==> config.mk <==
export PLATFORM = ihp-sg13g2
export DESIGN_NAME = rc4_key_scheduler_flat
export DESIGN_NICKNAME = d
export VERILOG_FILES = /design/src/rtl/rc4_pkg.sv /design/src/rtl/rc4_key_scheduler_if.sv /design/src/rtl/rc4_byte_checker.sv /design/src/rtl/rc4_key_scheduler.sv /design/src/flat_wrapper.sv
export SDC_FILE = /design/constraint.sdc
export NUM_CORES = 1
export LEC_CHECK = 0
export BUFFER_PORTS_ARGS = -buffer_cell sg13g2_buf_2
export CORE_MARGIN = 20
export CORE_UTILIZATION = 46
export DETAILED_ROUTE_END_ITERATION = 16
export GPL_ROUTABILITY_DRIVEN = 0
export HOLD_SLACK_MARGIN = 0.03
export PLACE_DENSITY = 0.77
export SLEW_MARGIN = 20
export SYNTH_ARGS = -nofsm -noshare
export SYNTH_HDL_FRONTEND = slang
export SYNTH_HIERARCHICAL = 1
export SYNTH_SLANG_ARGS = --single-unit
==> constraint.sdc <==
create_clock -name clk -period 1.43 [get_ports clk]
set_input_delay 0.143 -clock clk [delete_from_list [all_inputs] [get_ports clk]]
set_output_delay 0.143 -clock clk [all_outputs]
set_load 0.005 [all_outputs]
==> src/rtl/rc4_pkg.sv <==
// rtl/rc4_pkg.sv - shared states, constants and types for the RC4 key scheduler
package rc4_pkg;

  localparam int              KEY_W    = 24;
  localparam logic [KEY_W-1:0] KEY_MAX = 24'h3F_FFFF;
  localparam int              MSG_LEN  = 32;
  localparam int              CNT_W    = 8;

  localparam logic [7:0] ASCII_LO = 8'h61;
  localparam logic [7:0] ASCII_HI = 8'h7A;
  localparam logic [7:0] ASCII_SP = 8'h20;

  typedef enum logic [3:0] {
    ST_IDLE,
    ST_INIT_START,
    ST_INIT_WAIT,
    ST_KSA_START,
    ST_KSA_WAIT,
    ST_DEC_START,
    ST_DEC_WAIT,
    ST_CHECK,
    ST_NEXT_KEY,
    ST_FOUND,
    ST_EXHAUSTED
  } state_t;

  typedef struct packed {
    logic [7:0] addr;
    logic [7:0] data;
    logic       wen;
  } sram_port_t;

  function automatic logic is_text_byte(input logic [7:0] b);
    return ((b >= ASCII_LO) && (b <= ASCII_HI)) || (b == ASCII_SP);
  endfunction

endpackage

==> src/rtl/rc4_key_scheduler_if.sv <==
// rtl/rc4_key_scheduler_if.sv - engine handshakes, S-RAM requesters and decrypt monitor bus
interface rc4_key_scheduler_if;
  import rc4_pkg::*;

  logic             init_start;
  logic             ksa_start;
  logic             dec_start;
  logic             init_finish;
  logic             ksa_finish;
  logic             dec_finish;
  logic [7:0]       init_addr;
  logic [7:0]       ksa_addr;
  logic [7:0]       dec_addr;
  logic [7:0]       init_data;
  logic [7:0]       ksa_data;
  logic [7:0]       dec_data;
  logic             init_wen;
  logic             ksa_wen;
  logic             dec_wen;
  logic [7:0]       s_addr;
  logic [7:0]       s_data;
  logic             s_wen;
  logic             dec_out_wen;
  logic [7:0]       dec_out_data;
  logic             dec_abort;
  logic [KEY_W-1:0] secret_key;

  modport master (
    output init_start, ksa_start, dec_start,
    input  init_finish, ksa_finish, dec_finish,
    input  init_addr, ksa_addr, dec_addr,
    input  init_data, ksa_data, dec_data,
    input  init_wen, ksa_wen, dec_wen,
    output s_addr, s_data, s_wen,
    input  dec_out_wen, dec_out_data,
    output dec_abort, secret_key
  );

  modport slave (
    input  init_start, ksa_start, dec_start,
    output init_finish, ksa_finish, dec_finish,
    output init_addr, ksa_addr, dec_addr,
    output init_data, ksa_data, dec_data,
    output init_wen, ksa_wen, dec_wen,
    input  s_addr, s_data, s_wen,
    output dec_out_wen, dec_out_data,
    input  dec_abort, secret_key
  );

endinterface

==> src/rtl/rc4_byte_checker.sv <==
// rtl/rc4_byte_checker.sv - counts decrypted bytes and flags any byte outside lowercase/space
module rc4_byte_checker
  import rc4_pkg::*;
(
  input  logic             clk,
  input  logic             reset,
  input  logic             clear,
  input  logic             enable,
  input  logic             wen,
  input  logic [7:0]       data,
  output logic [CNT_W-1:0] count,
  output logic             bad
);

  // count saturates so an over-long message can never alias back to MSG_LEN
  always_ff @(posedge clk) begin
    if (reset || clear) begin
      count <= '0;
      bad   <= 1'b0;
    end else if (enable && wen) begin
      if (count != {CNT_W{1'b1}}) begin
        count <= count + 1'b1;
      end
      if (!is_text_byte(data)) begin
        bad <= 1'b1;
      end
    end
  end

endmodule

==> src/rtl/rc4_key_scheduler.sv <==
// rtl/rc4_key_scheduler.sv - RC4 key-search sequencer; RC4_EARLY_ABORT_EN enables early decrypt abort
module rc4_key_scheduler
  import rc4_pkg::*;
(
  input  logic             clk,
  input  logic             reset,
  input  logic             go,
  input  logic [KEY_W-1:0] key_base,
  output logic             busy,
  output logic             found,
  output logic             exhausted,
  rc4_key_scheduler_if.master eng
);

  state_t           state;
  logic             phase_done;
  logic             init_start_q;
  logic             ksa_start_q;
  logic             dec_start_q;
  logic [KEY_W-1:0] key_q;
  logic [CNT_W-1:0] byte_count;
  logic             msg_bad;
  logic             msg_ok;
  sram_port_t       s_port;

  rc4_byte_checker u_checker (
    .clk    (clk),
    .reset  (reset),
    .clear  (state == ST_INIT_START),
    .enable (state == ST_DEC_WAIT),
    .wen    (eng.dec_out_wen),
    .data   (eng.dec_out_data),
    .count  (byte_count),
    .bad    (msg_bad)
  );

  assign msg_ok = !msg_bad && (byte_count == CNT_W'(MSG_LEN));

`ifdef RC4_EARLY_ABORT_EN
  logic abort_q;
  logic abort_now;
  assign abort_now     = eng.dec_out_wen && !is_text_byte(eng.dec_out_data);
  assign eng.dec_abort = abort_q;
`else
  assign eng.dec_abort = 1'b0;
`endif

  assign eng.init_start = init_start_q;
  assign eng.ksa_start  = ksa_start_q;
  assign eng.dec_start  = dec_start_q;
  assign eng.secret_key = key_q;

  always_comb begin
    s_port = '0;
    case (state)
      ST_INIT_START, ST_INIT_WAIT:
        s_port = '{addr: eng.init_addr, data: eng.init_data, wen: eng.init_wen};
      ST_KSA_START, ST_KSA_WAIT:
        s_port = '{addr: eng.ksa_addr, data: eng.ksa_data, wen: eng.ksa_wen};
      ST_DEC_START, ST_DEC_WAIT:
        s_port = '{addr: eng.dec_addr, data: eng.dec_data, wen: eng.dec_wen};
      default:
        s_port = '0;
    endcase
  end

  assign eng.s_addr = s_port.addr;
  assign eng.s_data = s_port.data;
  assign eng.s_wen  = s_port.wen;

  always_ff @(posedge clk) begin
    if (reset) begin
      state        <= ST_IDLE;
      phase_done   <= 1'b0;
      init_start_q <= 1'b0;
      ksa_start_q  <= 1'b0;
      dec_start_q  <= 1'b0;
      key_q        <= '0;
      busy         <= 1'b0;
      found        <= 1'b0;
      exhausted    <= 1'b0;
`ifdef RC4_EARLY_ABORT_EN
      abort_q      <= 1'b0;
`endif
    end else begin
      init_start_q <= 1'b0;
      ksa_start_q  <= 1'b0;
      dec_start_q  <= 1'b0;
`ifdef RC4_EARLY_ABORT_EN
      abort_q      <= 1'b0;
`endif
      case (state)
        ST_IDLE, ST_FOUND, ST_EXHAUSTED: begin
          if (go) begin
            state        <= ST_INIT_START;
            init_start_q <= 1'b1;
            key_q        <= key_base;
            busy         <= 1'b1;
            found        <= 1'b0;
            exhausted    <= 1'b0;
          end
        end
        ST_INIT_START: begin
          state      <= ST_INIT_WAIT;
          phase_done <= 1'b0;
        end
        // the finishing engine keeps the S-RAM one extra cycle so a write
        // issued alongside its finish lands before ownership moves on
        ST_INIT_WAIT: begin
          if (phase_done) begin
            state       <= ST_KSA_START;
            ksa_start_q <= 1'b1;
            phase_done  <= 1'b0;
          end else if (eng.init_finish) begin
            phase_done <= 1'b1;
          end
        end
        ST_KSA_START: begin
          state <= ST_KSA_WAIT;
        end
        ST_KSA_WAIT: begin
          if (phase_done) begin
            state       <= ST_DEC_START;
            dec_start_q <= 1'b1;
            phase_done  <= 1'b0;
          end else if (eng.ksa_finish) begin
            phase_done <= 1'b1;
          end
        end
        ST_DEC_START: begin
          state <= ST_DEC_WAIT;
        end
        ST_DEC_WAIT: begin
`ifdef RC4_EARLY_ABORT_EN
          if (abort_now) begin
            state   <= ST_NEXT_KEY;
            abort_q <= 1'b1;
          end else
`endif
          if (eng.dec_finish) begin
            state <= ST_CHECK;
          end
        end
        ST_CHECK: begin
          if (msg_ok) begin
            state <= ST_FOUND;
            found <= 1'b1;
            busy  <= 1'b0;
          end else begin
            state <= ST_NEXT_KEY;
          end
        end
        // >= also stops a search whose base was already past the last key
        ST_NEXT_KEY: begin
          if (key_q >= KEY_MAX) begin
            state     <= ST_EXHAUSTED;
            exhausted <= 1'b1;
            busy      <= 1'b0;
          end else begin
            state        <= ST_INIT_START;
            init_start_q <= 1'b1;
            key_q        <= key_q + 1'b1;
          end
        end
        default: begin
          state <= ST_IDLE;
          busy  <= 1'b0;
        end
      endcase
    end
  end

endmodule
==> src/flat_wrapper.sv <==
// flat-port wrapper written by rule: the top's interface ports become plain ports
module rc4_key_scheduler_flat import rc4_pkg::*;
  (clk, reset, go, key_base, busy, found, exhausted, eng_init_start, eng_ksa_start, eng_dec_start, eng_init_finish, eng_ksa_finish, eng_dec_finish, eng_init_addr, eng_ksa_addr, eng_dec_addr, eng_init_data, eng_ksa_data, eng_dec_data, eng_init_wen, eng_ksa_wen, eng_dec_wen, eng_s_addr, eng_s_data, eng_s_wen, eng_dec_out_wen, eng_dec_out_data, eng_dec_abort, eng_secret_key);
  rc4_key_scheduler_if eng_i ();
  input  logic clk;
  input  logic reset;
  input  logic go;
  input  logic [KEY_W-1:0] key_base;
  output logic busy;
  output logic found;
  output logic exhausted;
  output wire logic [$bits(eng_i.init_start)-1:0] eng_init_start;
  output wire logic [$bits(eng_i.ksa_start)-1:0] eng_ksa_start;
  output wire logic [$bits(eng_i.dec_start)-1:0] eng_dec_start;
  input wire logic [$bits(eng_i.init_finish)-1:0] eng_init_finish;
  input wire logic [$bits(eng_i.ksa_finish)-1:0] eng_ksa_finish;
  input wire logic [$bits(eng_i.dec_finish)-1:0] eng_dec_finish;
  input wire logic [$bits(eng_i.init_addr)-1:0] eng_init_addr;
  input wire logic [$bits(eng_i.ksa_addr)-1:0] eng_ksa_addr;
  input wire logic [$bits(eng_i.dec_addr)-1:0] eng_dec_addr;
  input wire logic [$bits(eng_i.init_data)-1:0] eng_init_data;
  input wire logic [$bits(eng_i.ksa_data)-1:0] eng_ksa_data;
  input wire logic [$bits(eng_i.dec_data)-1:0] eng_dec_data;
  input wire logic [$bits(eng_i.init_wen)-1:0] eng_init_wen;
  input wire logic [$bits(eng_i.ksa_wen)-1:0] eng_ksa_wen;
  input wire logic [$bits(eng_i.dec_wen)-1:0] eng_dec_wen;
  output wire logic [$bits(eng_i.s_addr)-1:0] eng_s_addr;
  output wire logic [$bits(eng_i.s_data)-1:0] eng_s_data;
  output wire logic [$bits(eng_i.s_wen)-1:0] eng_s_wen;
  input wire logic [$bits(eng_i.dec_out_wen)-1:0] eng_dec_out_wen;
  input wire logic [$bits(eng_i.dec_out_data)-1:0] eng_dec_out_data;
  output wire logic [$bits(eng_i.dec_abort)-1:0] eng_dec_abort;
  output wire logic [$bits(eng_i.secret_key)-1:0] eng_secret_key;
  assign eng_init_start = eng_i.init_start;
  assign eng_ksa_start = eng_i.ksa_start;
  assign eng_dec_start = eng_i.dec_start;
  assign eng_i.init_finish = eng_init_finish;
  assign eng_i.ksa_finish = eng_ksa_finish;
  assign eng_i.dec_finish = eng_dec_finish;
  assign eng_i.init_addr = eng_init_addr;
  assign eng_i.ksa_addr = eng_ksa_addr;
  assign eng_i.dec_addr = eng_dec_addr;
  assign eng_i.init_data = eng_init_data;
  assign eng_i.ksa_data = eng_ksa_data;
  assign eng_i.dec_data = eng_dec_data;
  assign eng_i.init_wen = eng_init_wen;
  assign eng_i.ksa_wen = eng_ksa_wen;
  assign eng_i.dec_wen = eng_dec_wen;
  assign eng_s_addr = eng_i.s_addr;
  assign eng_s_data = eng_i.s_data;
  assign eng_s_wen = eng_i.s_wen;
  assign eng_i.dec_out_wen = eng_dec_out_wen;
  assign eng_i.dec_out_data = eng_dec_out_data;
  assign eng_dec_abort = eng_i.dec_abort;
  assign eng_secret_key = eng_i.secret_key;
  rc4_key_scheduler u_core (.clk(clk), .reset(reset), .go(go), .key_base(key_base), .busy(busy), .found(found), .exhausted(exhausted), .eng(eng_i));
endmodule
After elaboration in Yosys (flattened, before gate mapping)

Cells that the tools add are included.

Mux-type cells: 29
Eq/ne operators: 20
Add/sub/neg operators: 2
Bitwise logic cells: 4
Reduce and logical (&&, ||, !) cells: 24
Magnitude comparators: 3

Operators by type and width:

| cell                    | count |
|---|---|
| $pmux W17 S3            | 1 |
| $mux W24                | 2 |
| $pmux W24 S2            | 1 |
| $pmux W4 S9             | 1 |
| $add A24 B1 Y24 const B | 1 |
| $ge A24 B22 Y1 const B  | 1 |
| $mux W4                 | 5 |
| $eq A4 B3 Y1 const B    | 4 |
| $eq A8 B6 Y1 const B    | 2 |
| $mux W1                 | 14 |
| $eq A4 B4 Y1 const B    | 3 |
| $reduce_or A2 Y1        | 5 |
| $reduce_and A3 Y1       | 3 |
| $add A8 B1 Y8 const B   | 1 |
| $eq A4 B2 Y1 const B    | 2 |
| $ge A8 B7 Y1 const B    | 1 |
| $le A8 B7 Y1 const B    | 1 |
| $ne A2 B1 Y1 const B    | 4 |
| $ne A8 B8 Y1 const B    | 1 |
| $reduce_and A4 Y1       | 2 |
| $ne A2 B2 Y1 const B    | 3 |
| $pmux W1 S2             | 3 |
| $reduce_or A6 Y1        | 1 |
| $eq A4 B1 Y1 const B    | 1 |
| other kinds (11)        | 19 |

Output and inout port bits: 48
Bits in registers: 44
Input bits: 90
Word-level logic and storage cells: 93

Logic depth before layout (Yosys ltp)

Gate-level depths: netlist of run 1.

Word-level depth: 5
Depth in mapped cells: 10
Depth with buffers taken out: 7

Cells and area by module

The synthesis of run 1 kept the hierarchy.

Modules (own cells, without submodules):

| module            | instances | sequential area each (sq um) | cells each | area an instance (sq um) |
|---|---|---|---|---|
| rc4_key_scheduler | 1         | 1714.6                       | 357        | 4788.7 |
| rc4_byte_checker  | 1         | 440.9                        | 63         | 987.0 |

Least setup slack after synthesis of run 1

Ideal clock, no wire load.

Path kind: register -> register
From: register u_core.key_q[19], in the netlist u_core/eng.secret_key[19]
To: register u_core.key_q[7], in the netlist u_core/eng.secret_key[7]
Setup slack: 0.056 ns
Period minus slack after synthesis: 1.374 ns
Buffers on the path: 1
Stages on the path, launching flop included: 8
Library setup time: 0.130 ns
Data required time: 1.300 ns
Data arrival time: 1.244 ns
Path through: dfrbpq_1 -> nand4_1 -> nor4_2 -> a21oi_2 -> nor3_2 -> buf_8 -> o21ai_1 -> o21ai_1

Cells in the longest elaborated chain, start to end: 3

RTL lines:

| element                            | RTL line                 | RTL |
|---|---|---|
| start, declared                    | rc4_key_scheduler.sv:20  | `logic [KEY_W-1:0] key_q;` |
| start signal, assigned             | rc4_key_scheduler.sv:97  | `key_q <= key_base;` |
| start signal, assigned             | rc4_key_scheduler.sv:162 | `key_q <= key_q + 1'b1;` |
| $ge A24 B22 Y1                     | rc4_key_scheduler.sv:155 | `if (key_q >= KEY_MAX) begin` |
| $ne A2 B2 Y1 (no source line)      | -                        |  |
| $reduce_and A3 Y1 (no source line) | -                        |  |

Every way passes these cells.
A chain may end at the register's enable or synchronous reset.

Worst setup path in the final report of run 1

From: register u_core.state[1]
To: register u_core.key_q[10], in the netlist u_core/eng.secret_key[10]

Cells in the longest elaborated chain, start to end: 4
Elaborated cells between the ends (all ways): 10
Classes of those cells: 5 x eq/ne; 1 x mux; 4 x reduce/logical

RTL lines:

| element                                                             | RTL line                 | RTL |
|---|---|---|
| start, declared                                                     | rc4_key_scheduler.sv:15  | `state_t state;` |
| start signal, assigned                                              | rc4_key_scheduler.sv:73  | `state <= ST_IDLE;` |
| start signal, assigned                                              | rc4_key_scheduler.sv:95  | `state <= ST_INIT_START;` |
| start signal, assigned                                              | rc4_key_scheduler.sv:104 | `state <= ST_INIT_WAIT;` |
| $eq A4 B4 Y1 or $logic_not A4 Y1 (tied branches)                    | rc4_key_scheduler.sv:92  | `case (state)` |
| $reduce_or A3 Y1                                                    | rc4_key_scheduler.sv:92  |  |
| $ne A2 B2 Y1 (no source line) or $reduce_bool A2 Y1 (tied branches) | -                        |  |
| $reduce_and A3 Y1 (no source line)                                  | -                        |  |

Several ways; a longest one is shown, not always the timed one.

==> metrics.txt, run 1 <==
# TYPE chip_impl_metric gauge
chip_impl_metric{name="depth_of_the_worst_register_to_register_path",unit=""} 8
chip_impl_info{name="worstReg2RegEnd",value="u_core/eng.secret_key[10]$_SDFFE_PP0P_"} 1
chip_impl_metric{name="synth_cell_types",unit=""} 33
chip_impl_metric{name="coreArea",unit="mm^2"} 0.0118
chip_impl_metric{name="final_min_period_over_clock_period",unit="%"} 97.8
chip_impl_metric{name="post_synth_instance_area",unit="mm^2"} 0.00578
chip_impl_info{name="synth_ff_type",value="dfrbpq_1"} 1
chip_impl_metric{name="finish.net_count",unit=""} 748
chip_impl_metric{name="setup.reg_to_reg.worst_slack",unit="ns"} 0.03
chip_impl_metric{name="cp.required",unit="ns"} 1.53
chip_impl_metric{name="std_cell_rows",unit=""} 28
chip_impl_metric{name="finalWirelength",unit="um"} 16300
chip_impl_metric{name="fraction_of_synthesized_cell_area_taken_by_the_top_area_cell_type",unit="%"} 37.3
chip_impl_metric{name="max_slew.worst_pin.slew",unit="ns"} 0.318
chip_impl_metric{name="drv_fanout",unit=""} 0
chip_impl_info{name="root_buffer",value="buf_4"} 1
chip_impl_metric{name="max_freq",unit="MHz"} 715
chip_impl_metric{name="die_y",unit="um"} 152
chip_impl_metric{name="detailed_place_hpwl",unit="um"} 13200
chip_impl_metric{name="hold-worst-slack",unit="ns"} 0.105
chip_impl_metric{name="seq_area_frac_synth",unit="%"} 37.3
chip_impl_metric{name="final_max_slew_viol_count",unit=""} 0
chip_impl_metric{name="p_leak",unit="nW"} 285
chip_impl_info{name="mostFrequentLayoutCell",value="buf_2"} 1
chip_impl_metric{name="drt_first_pass_iters",unit=""} 5
chip_impl_metric{name="tapCellCount",unit=""} 0
chip_impl_metric{name="io_buffers",unit=""} 136
chip_impl_info{name="cp-start-kind",value="flip-flop"} 1
chip_impl_metric{name="grt_antenna_before_repair",unit=""} 0
chip_impl_metric{name="dr_total_vias",unit=""} 3858
chip_impl_metric{name="drtAntennaViolNets",unit=""} 0
chip_impl_metric{name="area.growth.synth_to_final",unit="%"} 37.8
chip_impl_info{name="synth.top_cells.by_area",value="dfrbpq_1, a22oi_1, o21ai_1, mux2_1, nor2_1"} 1
chip_impl_metric{name="drive_above_1_share",unit="%"} 27.4
chip_impl_metric{name="antenna-diode-count",unit=""} 0
chip_impl_info{name="synth_top_cell_by_area",value="dfrbpq_1"} 1
chip_impl_info{name="r2r_start",value="u_core/state[1]$_SDFFE_PP0P_"} 1
chip_impl_metric{name="netlist_instances",unit=""} 420
chip_impl_metric{name="worst_clock_skew",unit="ns"} 0.00798
chip_impl_info{name="crit_path_end_kind",value="flip-flop"} 1
chip_impl_info{name="most-common-layout-cells",value="buf_2, buf_1, o21ai_1, tiehi, dfrbpq_1"} 1
chip_impl_metric{name="fin_crit",unit="ns"} 1.40
chip_impl_metric{name="grt_first_pass_wirelength",unit="um"} 24300
chip_impl_metric{name="grt_overflow_total",unit=""} 0
chip_impl_metric{name="timing.max_cap.violations",unit=""} 0
chip_impl_info{name="clock_tree_from_tritoncts",value="built"} 1
chip_impl_info{name="end_point_of_the_worst_hold_path",value="u_core/busy$_SDFFE_PP0P_"} 1
chip_impl_metric{name="synth_warnings",unit=""} 5
chip_impl_info{name="hold_class",value="primary input to flip-flop"} 1
chip_impl_metric{name="synth-seq-cells",unit=""} 44
chip_impl_metric{name="die_area",unit="mm^2"} 0.0231
chip_impl_metric{name="clk-insertion-delay-late",unit="ns"} 0.23
chip_impl_metric{name="placement.cell_area",unit="mm^2"} 0.00757
chip_impl_metric{name="max_ffs_per_register",unit=""} 24
chip_impl_metric{name="min_delay_path_depth",unit=""} 3
chip_impl_metric{name="critical_path_peak_fanout",unit=""} 6
chip_impl_metric{name="cp_data_arrival_time",unit="ns"} 1.50
chip_impl_metric{name="wl_per_cell",unit="um"} 24.7
chip_impl_metric{name="finalSetupTns",unit="ns"} 0
chip_impl_metric{name="finalWorstSetupSlack",unit="ns"} 0.0307
chip_impl_metric{name="cts.sinks",unit=""} 44
chip_impl_metric{name="first_global_vias",unit=""} 3612
chip_impl_metric{name="cts-htree-levels",unit=""} 3
chip_impl_metric{name="clk_pin_slew_worst_paths",unit="ns"} 0.05
chip_impl_metric{name="drt_drc_violations_left",unit=""} 0
chip_impl_metric{name="setup-violations-final",unit=""} 0
chip_impl_metric{name="boundaryPins",unit=""} 138
chip_impl_metric{name="post_cts_hold_buffer_count",unit=""} 0
chip_impl_metric{name="postSynthAreaPerCell",unit="um^2"} 13.8
chip_impl_metric{name="viasPerCell",unit=""} 5.85
chip_impl_metric{name="max-clock-path-buffers",unit=""} 2
chip_impl_metric{name="tritoncts_buffer_count",unit=""} 9
chip_impl_metric{name="timing.max_slew.rel_slack",unit="%"} 87.3
chip_impl_metric{name="ir_worst_vdd",unit="mV"} 7.72
chip_impl_metric{name="power.density_cell_area",unit="mW/mm^2"} 539
chip_impl_metric{name="dp_slack",unit="ns"} -0.00598
chip_impl_info{name="critical_path_class",value="flip-flop to flip-flop"} 1
chip_impl_metric{name="grt_max_degree",unit=""} 9
chip_impl_metric{name="groute.usage.overall",unit="%"} 9.16
chip_impl_metric{name="initialDrtViolationCount",unit=""} 344
chip_impl_metric{name="final_design_area_no_fill",unit="mm^2"} 0.00796
chip_impl_metric{name="initial_utilization",unit="%"} 48.8
chip_impl_info{name="hold_path.startpoint",value="go"} 1
chip_impl_info{name="outcome",value="finished clean"} 1
chip_impl_metric{name="die_width",unit="um"} 152
chip_impl_metric{name="hold_viol_final",unit=""} 0
[through the flow]
stage,power [W],util (%),instances
final,0.00429,67.2,660
after global routing,0.00451,67.2,660
after CTS,0.00417,65.8,651
after floorplan,0.00286,-,462
after global placement,0.00356,64.0,633
after detailed placement,0.00360,64.0,633
[report_power, final]
group          switching (W)  internal [W]  total (W)
clock               0.000282      0.000240   0.000522
sequential          0.000101       0.00192    0.00202
combinational       0.000880      0.000872    0.00175
[area by class of cell]
class / count / area (um^2)
Fill cell: 623 / 3880
Clock inverter: 4 / 21.8
Sequential cell: 44 / 2160
Inverter: 38 / 210
Multi-Input combinational cell: 307 / 3200
Timing Repair Buffer: 213 / 1910
Tie cell: 45 / 327
Clock buffer: 9 / 131
[repair_timing]
action	4_1_cts	5_1_grt
setup endpoints to repair	19	39
resized for setup	8	19
gates cloned	0	0
setup buffers	5	9
pin swaps	0	5
[Yosys cell counts (3+ instances only)]
library cell / count
dfrbpq_1: 44
o21ai_1: 44
nor2_1: 38
a22oi_1: 37
inv_1: 37
a21oi_1: 27
nor3_1: 24
nand2_1: 22
buf_1: 20
mux2_1: 20
nor4_1: 14
and2_1: 13
nor2b_1: 11
and4_1: 10
nand3_1: 9
a221oi_1: 6
nand4_1: 6
buf_2: 5
nand2b_1: 5
a21o_1: 4
and3_1: 4
or2_1: 3
xnor2_1: 3
[worst max-delay path by stage]
stage | cells after the start | startpoint | endpoint
final | 8 | u_core/state[1]$_SDFFE_PP0P_ | u_core/eng.secret_key[10]$_SDFFE_PP0P_
after floorplan | 7 | u_core/eng.secret_key[19]$_SDFFE_PP0P_ | u_core/eng.secret_key[7]$_SDFFE_PP0P_
after global routing | 8 | u_core/eng.secret_key[10]$_SDFFE_PP0P_ | u_core/eng.secret_key[20]$_SDFFE_PP0P_
after CTS | 9 | u_core/state[1]$_SDFFE_PP0P_ | eng_s_addr[7]
after global placement | 6 | u_core/eng.secret_key[4]$_SDFFE_PP0P_ | u_core/eng.secret_key[23]$_SDFFE_PP0P_
after detailed placement | 6 | u_core/eng.secret_key[10]$_SDFFE_PP0P_ | u_core/eng.secret_key[23]$_SDFFE_PP0P_
[critical path: stages, from the launching register on]
cell and delay [ns]:
dfrbpq_2 0.21, buf_1 0.10, nor2_1 0.15, nand3_1 0.16
a21o_2 0.20, buf_1 0.14, nor3_1 0.16, o21ai_1 0.09
o21ai_1 0.04
[logic make-up after synthesis]
logic type / Yosys count / share of synthesized area (%)
compound gates: 119 / 20.7
xor+xnor: 3 / 0.754
buf+inv: 66 / 7.98
flops: 44 / 37.3
mux: 20 / 6.28
other cells: 3 / 0.377
simple gates: 165 / 26.5
[routing by layer]
metal	global-route usage (%)	vias up	wire length (um)
Metal2	25.3	1732	8980
Metal3	12.6	143	6410
Metal1	-	1981	-
Metal4	0.315	2	896
Metal5	0	-	1
Note: power is estimated with default switching activity, not from simulation.
==> run 2: changes to the inputs <==
--- a/config.mk
+++ b/config.mk
@@ -12,6 +12,7 @@
 export GPL_ROUTABILITY_DRIVEN = 0
 export HOLD_SLACK_MARGIN = 0.03
 export PLACE_DENSITY = 0.77
+export RECOVER_POWER = 100
 export SLEW_MARGIN = 20
 export SYNTH_ARGS = -nofsm -noshare
 export SYNTH_HDL_FRONTEND = slang
==> metrics.txt, run 2 (same netlist as run 1, synthesis figures left out) <==
# TYPE chip_impl_metric gauge
chip_impl_metric{name="finish.net_count",unit=""} 748
chip_impl_metric{name="depth_of_the_worst_register_to_register_path",unit=""} 8
chip_impl_metric{name="final_min_period_over_clock_period",unit="%"} 97.9
chip_impl_metric{name="fin_crit",unit="ns"} 1.40
chip_impl_metric{name="worst_clock_skew",unit="ns"} 0.00796
chip_impl_metric{name="drive_above_1_share",unit="%"} 26.4
chip_impl_metric{name="grt_antenna_before_repair",unit=""} 0
chip_impl_info{name="r2r_start",value="u_core/state[1]$_SDFFE_PP0P_"} 1
chip_impl_metric{name="antenna-diode-count",unit=""} 0
chip_impl_metric{name="grt_first_pass_wirelength",unit="um"} 24300
chip_impl_metric{name="io_buffers",unit=""} 136
chip_impl_metric{name="finalWorstSetupSlack",unit="ns"} 0.0295
chip_impl_metric{name="tapCellCount",unit=""} 0
chip_impl_metric{name="grt_overflow_total",unit=""} 0
chip_impl_metric{name="timing.max_slew.rel_slack",unit="%"} 87.3
chip_impl_metric{name="hold_viol_final",unit=""} 0
chip_impl_metric{name="power.density_cell_area",unit="mW/mm^2"} 540
chip_impl_metric{name="clk-insertion-delay-late",unit="ns"} 0.23
chip_impl_metric{name="tritoncts_buffer_count",unit=""} 9
chip_impl_info{name="most-common-layout-cells",value="buf_2, buf_1, o21ai_1, tiehi, dfrbpq_1"} 1
chip_impl_metric{name="boundaryPins",unit=""} 138
chip_impl_metric{name="setup-violations-final",unit=""} 0
chip_impl_metric{name="final_core_utilization",unit="%"} 67.1
chip_impl_info{name="critPathLaunch",value="u_core/state[1]$_SDFFE_PP0P_"} 1
chip_impl_info{name="crit_path_end_kind",value="flip-flop"} 1
chip_impl_metric{name="p_leak",unit="nW"} 285
chip_impl_metric{name="max-clock-path-buffers",unit=""} 2
chip_impl_metric{name="grt_max_degree",unit=""} 9
chip_impl_info{name="clock_tree_from_tritoncts",value="built"} 1
chip_impl_metric{name="max_ffs_per_register",unit=""} 24
chip_impl_info{name="hold_path.startpoint",value="go"} 1
chip_impl_metric{name="placement.cell_area",unit="mm^2"} 0.00757
chip_impl_metric{name="area.growth.synth_to_final",unit="%"} 37.5
chip_impl_info{name="hold_class",value="primary input to flip-flop"} 1
chip_impl_info{name="slowest_stage",value="dfrbpq_2"} 1
chip_impl_metric{name="coreArea",unit="mm^2"} 0.0118
chip_impl_info{name="outcome",value="finished clean"} 1
chip_impl_metric{name="final_design_area_no_fill",unit="mm^2"} 0.00795
chip_impl_metric{name="cp_data_arrival_time",unit="ns"} 1.50
chip_impl_metric{name="wl_per_cell",unit="um"} 24.7
chip_impl_metric{name="final.fill_count",unit=""} 623
chip_impl_info{name="mostFrequentLayoutCell",value="buf_2"} 1
chip_impl_metric{name="max_slew.worst_pin.slew",unit="ns"} 0.318
chip_impl_metric{name="cpPeakStageDelay",unit="ns"} 0.21
chip_impl_metric{name="timing.max_cap.violations",unit=""} 0
chip_impl_metric{name="drt_first_pass_iters",unit=""} 5
chip_impl_info{name="root_buffer",value="buf_4"} 1
chip_impl_metric{name="dp_slack",unit="ns"} -0.00598
chip_impl_metric{name="cts.sinks",unit=""} 44
chip_impl_metric{name="critical_path_peak_fanout",unit=""} 6
chip_impl_metric{name="initialDrtViolationCount",unit=""} 333
chip_impl_metric{name="cp.required",unit="ns"} 1.53
chip_impl_metric{name="hold-worst-slack",unit="ns"} 0.103
chip_impl_metric{name="drtAntennaViolNets",unit=""} 0
chip_impl_metric{name="first_global_vias",unit=""} 3612
chip_impl_metric{name="cts-htree-levels",unit=""} 3
chip_impl_metric{name="total_power",unit="W"} 0.00429
chip_impl_metric{name="dr_total_vias",unit=""} 3875
chip_impl_metric{name="max_freq",unit="MHz"} 714
chip_impl_metric{name="sequential_cell_area_in_the_final_layout",unit="mm^2"} 0.00216
chip_impl_metric{name="initial_utilization",unit="%"} 48.8
chip_impl_metric{name="drv_fanout",unit=""} 0
chip_impl_metric{name="clk_pin_slew_worst_paths",unit="ns"} 0.05
chip_impl_metric{name="std_cell_rows",unit=""} 28
chip_impl_info{name="timing.critical_path.cells",value="buf_1 -> nor2_1 -> nand3_1 -> a21o_2 -> buf_1 -> nor3_1 -> o21ai_1 -> o21ai_1"} 1
chip_impl_metric{name="die_width",unit="um"} 152
chip_impl_metric{name="die_y",unit="um"} 152
chip_impl_metric{name="min_delay_path_depth",unit=""} 3
chip_impl_metric{name="die_area",unit="mm^2"} 0.0231
chip_impl_metric{name="drt_drc_violations_left",unit=""} 0
chip_impl_metric{name="detailed_place_hpwl",unit="um"} 13200
chip_impl_metric{name="finalWirelength",unit="um"} 16300
chip_impl_info{name="cp-start-kind",value="flip-flop"} 1
chip_impl_metric{name="viasPerCell",unit=""} 5.87
chip_impl_metric{name="ir_worst_vdd",unit="mV"} 7.85
chip_impl_metric{name="groute.usage.overall",unit="%"} 9.16
chip_impl_metric{name="final_max_slew_viol_count",unit=""} 0
chip_impl_info{name="critical_path_class",value="flip-flop to flip-flop"} 1
chip_impl_metric{name="multi_input_area",unit="mm^2"} 0.00320
run 2: cell types whose count changed in the layout (fill, tap and decap cells not counted):
| cell | delta |
|---|---|
| buf_2 | -7 |
| buf_1 | +7 |
run 2: layer usage:
layer	wire length, um	global-route usage (%)	share of wire [%]	vias up
Metal3	6420	12.6	39	151
Metal2	8920	25.3	55	1744
Metal5	1	0	0.0061	-
Metal4	940	0.315	5.8	2
Metal1	-	-	-	1978
run 2: worst paths after layout:
| path | to | slack [ns] |
|---|---|---|
| worst max-delay path | u_core/eng.secret_key[10]$_SDFFE_PP0P_ | 0.03 |
| worst min register to register | u_core/busy$_SDFFE_PP0P_ | 0.29 |
| worst min-delay path | u_core/busy$_SDFFE_PP0P_ | 0.10 |
| worst max register to register | u_core/eng.secret_key[10]$_SDFFE_PP0P_ | 0.03 |
run 2: power breakdown:
group / internal (W) / switching, W / total, W
clock: 0.000240 / 0.000284 / 0.000524
sequential: 0.00192 / 0.000101 / 0.00202
combinational: 0.000868 / 0.000880 / 0.00175
run 2: area by class of cell:
cell class                      count  area share (%)
Sequential cell                    44            27.2
Clock buffer                        9            1.64
Multi-Input combinational cell    307            40.2
Clock inverter                      4           0.274
Tie cell                           45            4.11
Timing Repair Buffer              213            23.9
Inverter                           38            2.65
run 2: repair_timing:
item,CTS,global route
resized for setup,8,19
setup endpoints to repair,19,39
hold buffers,0,0
setup buffers,5,9
pin swaps,0,5
run 2: worst max-delay path, delay by kind of cell, from the launching register on:
kind | cells | cell delay, ns
AND/OR/NAND/NOR | 3 | 0.47
buffers and inverters | 2 | 0.24
flip-flops | 1 | 0.21
AO/OA/AOI/OAI | 3 | 0.33
run 2: stage by stage:
step,TNS (ns),cells
finish,0,660
global route,-0.296,660
CTS,0,651
detailed placement,-0.00994,633
global placement,0,633
floorplan,0,462
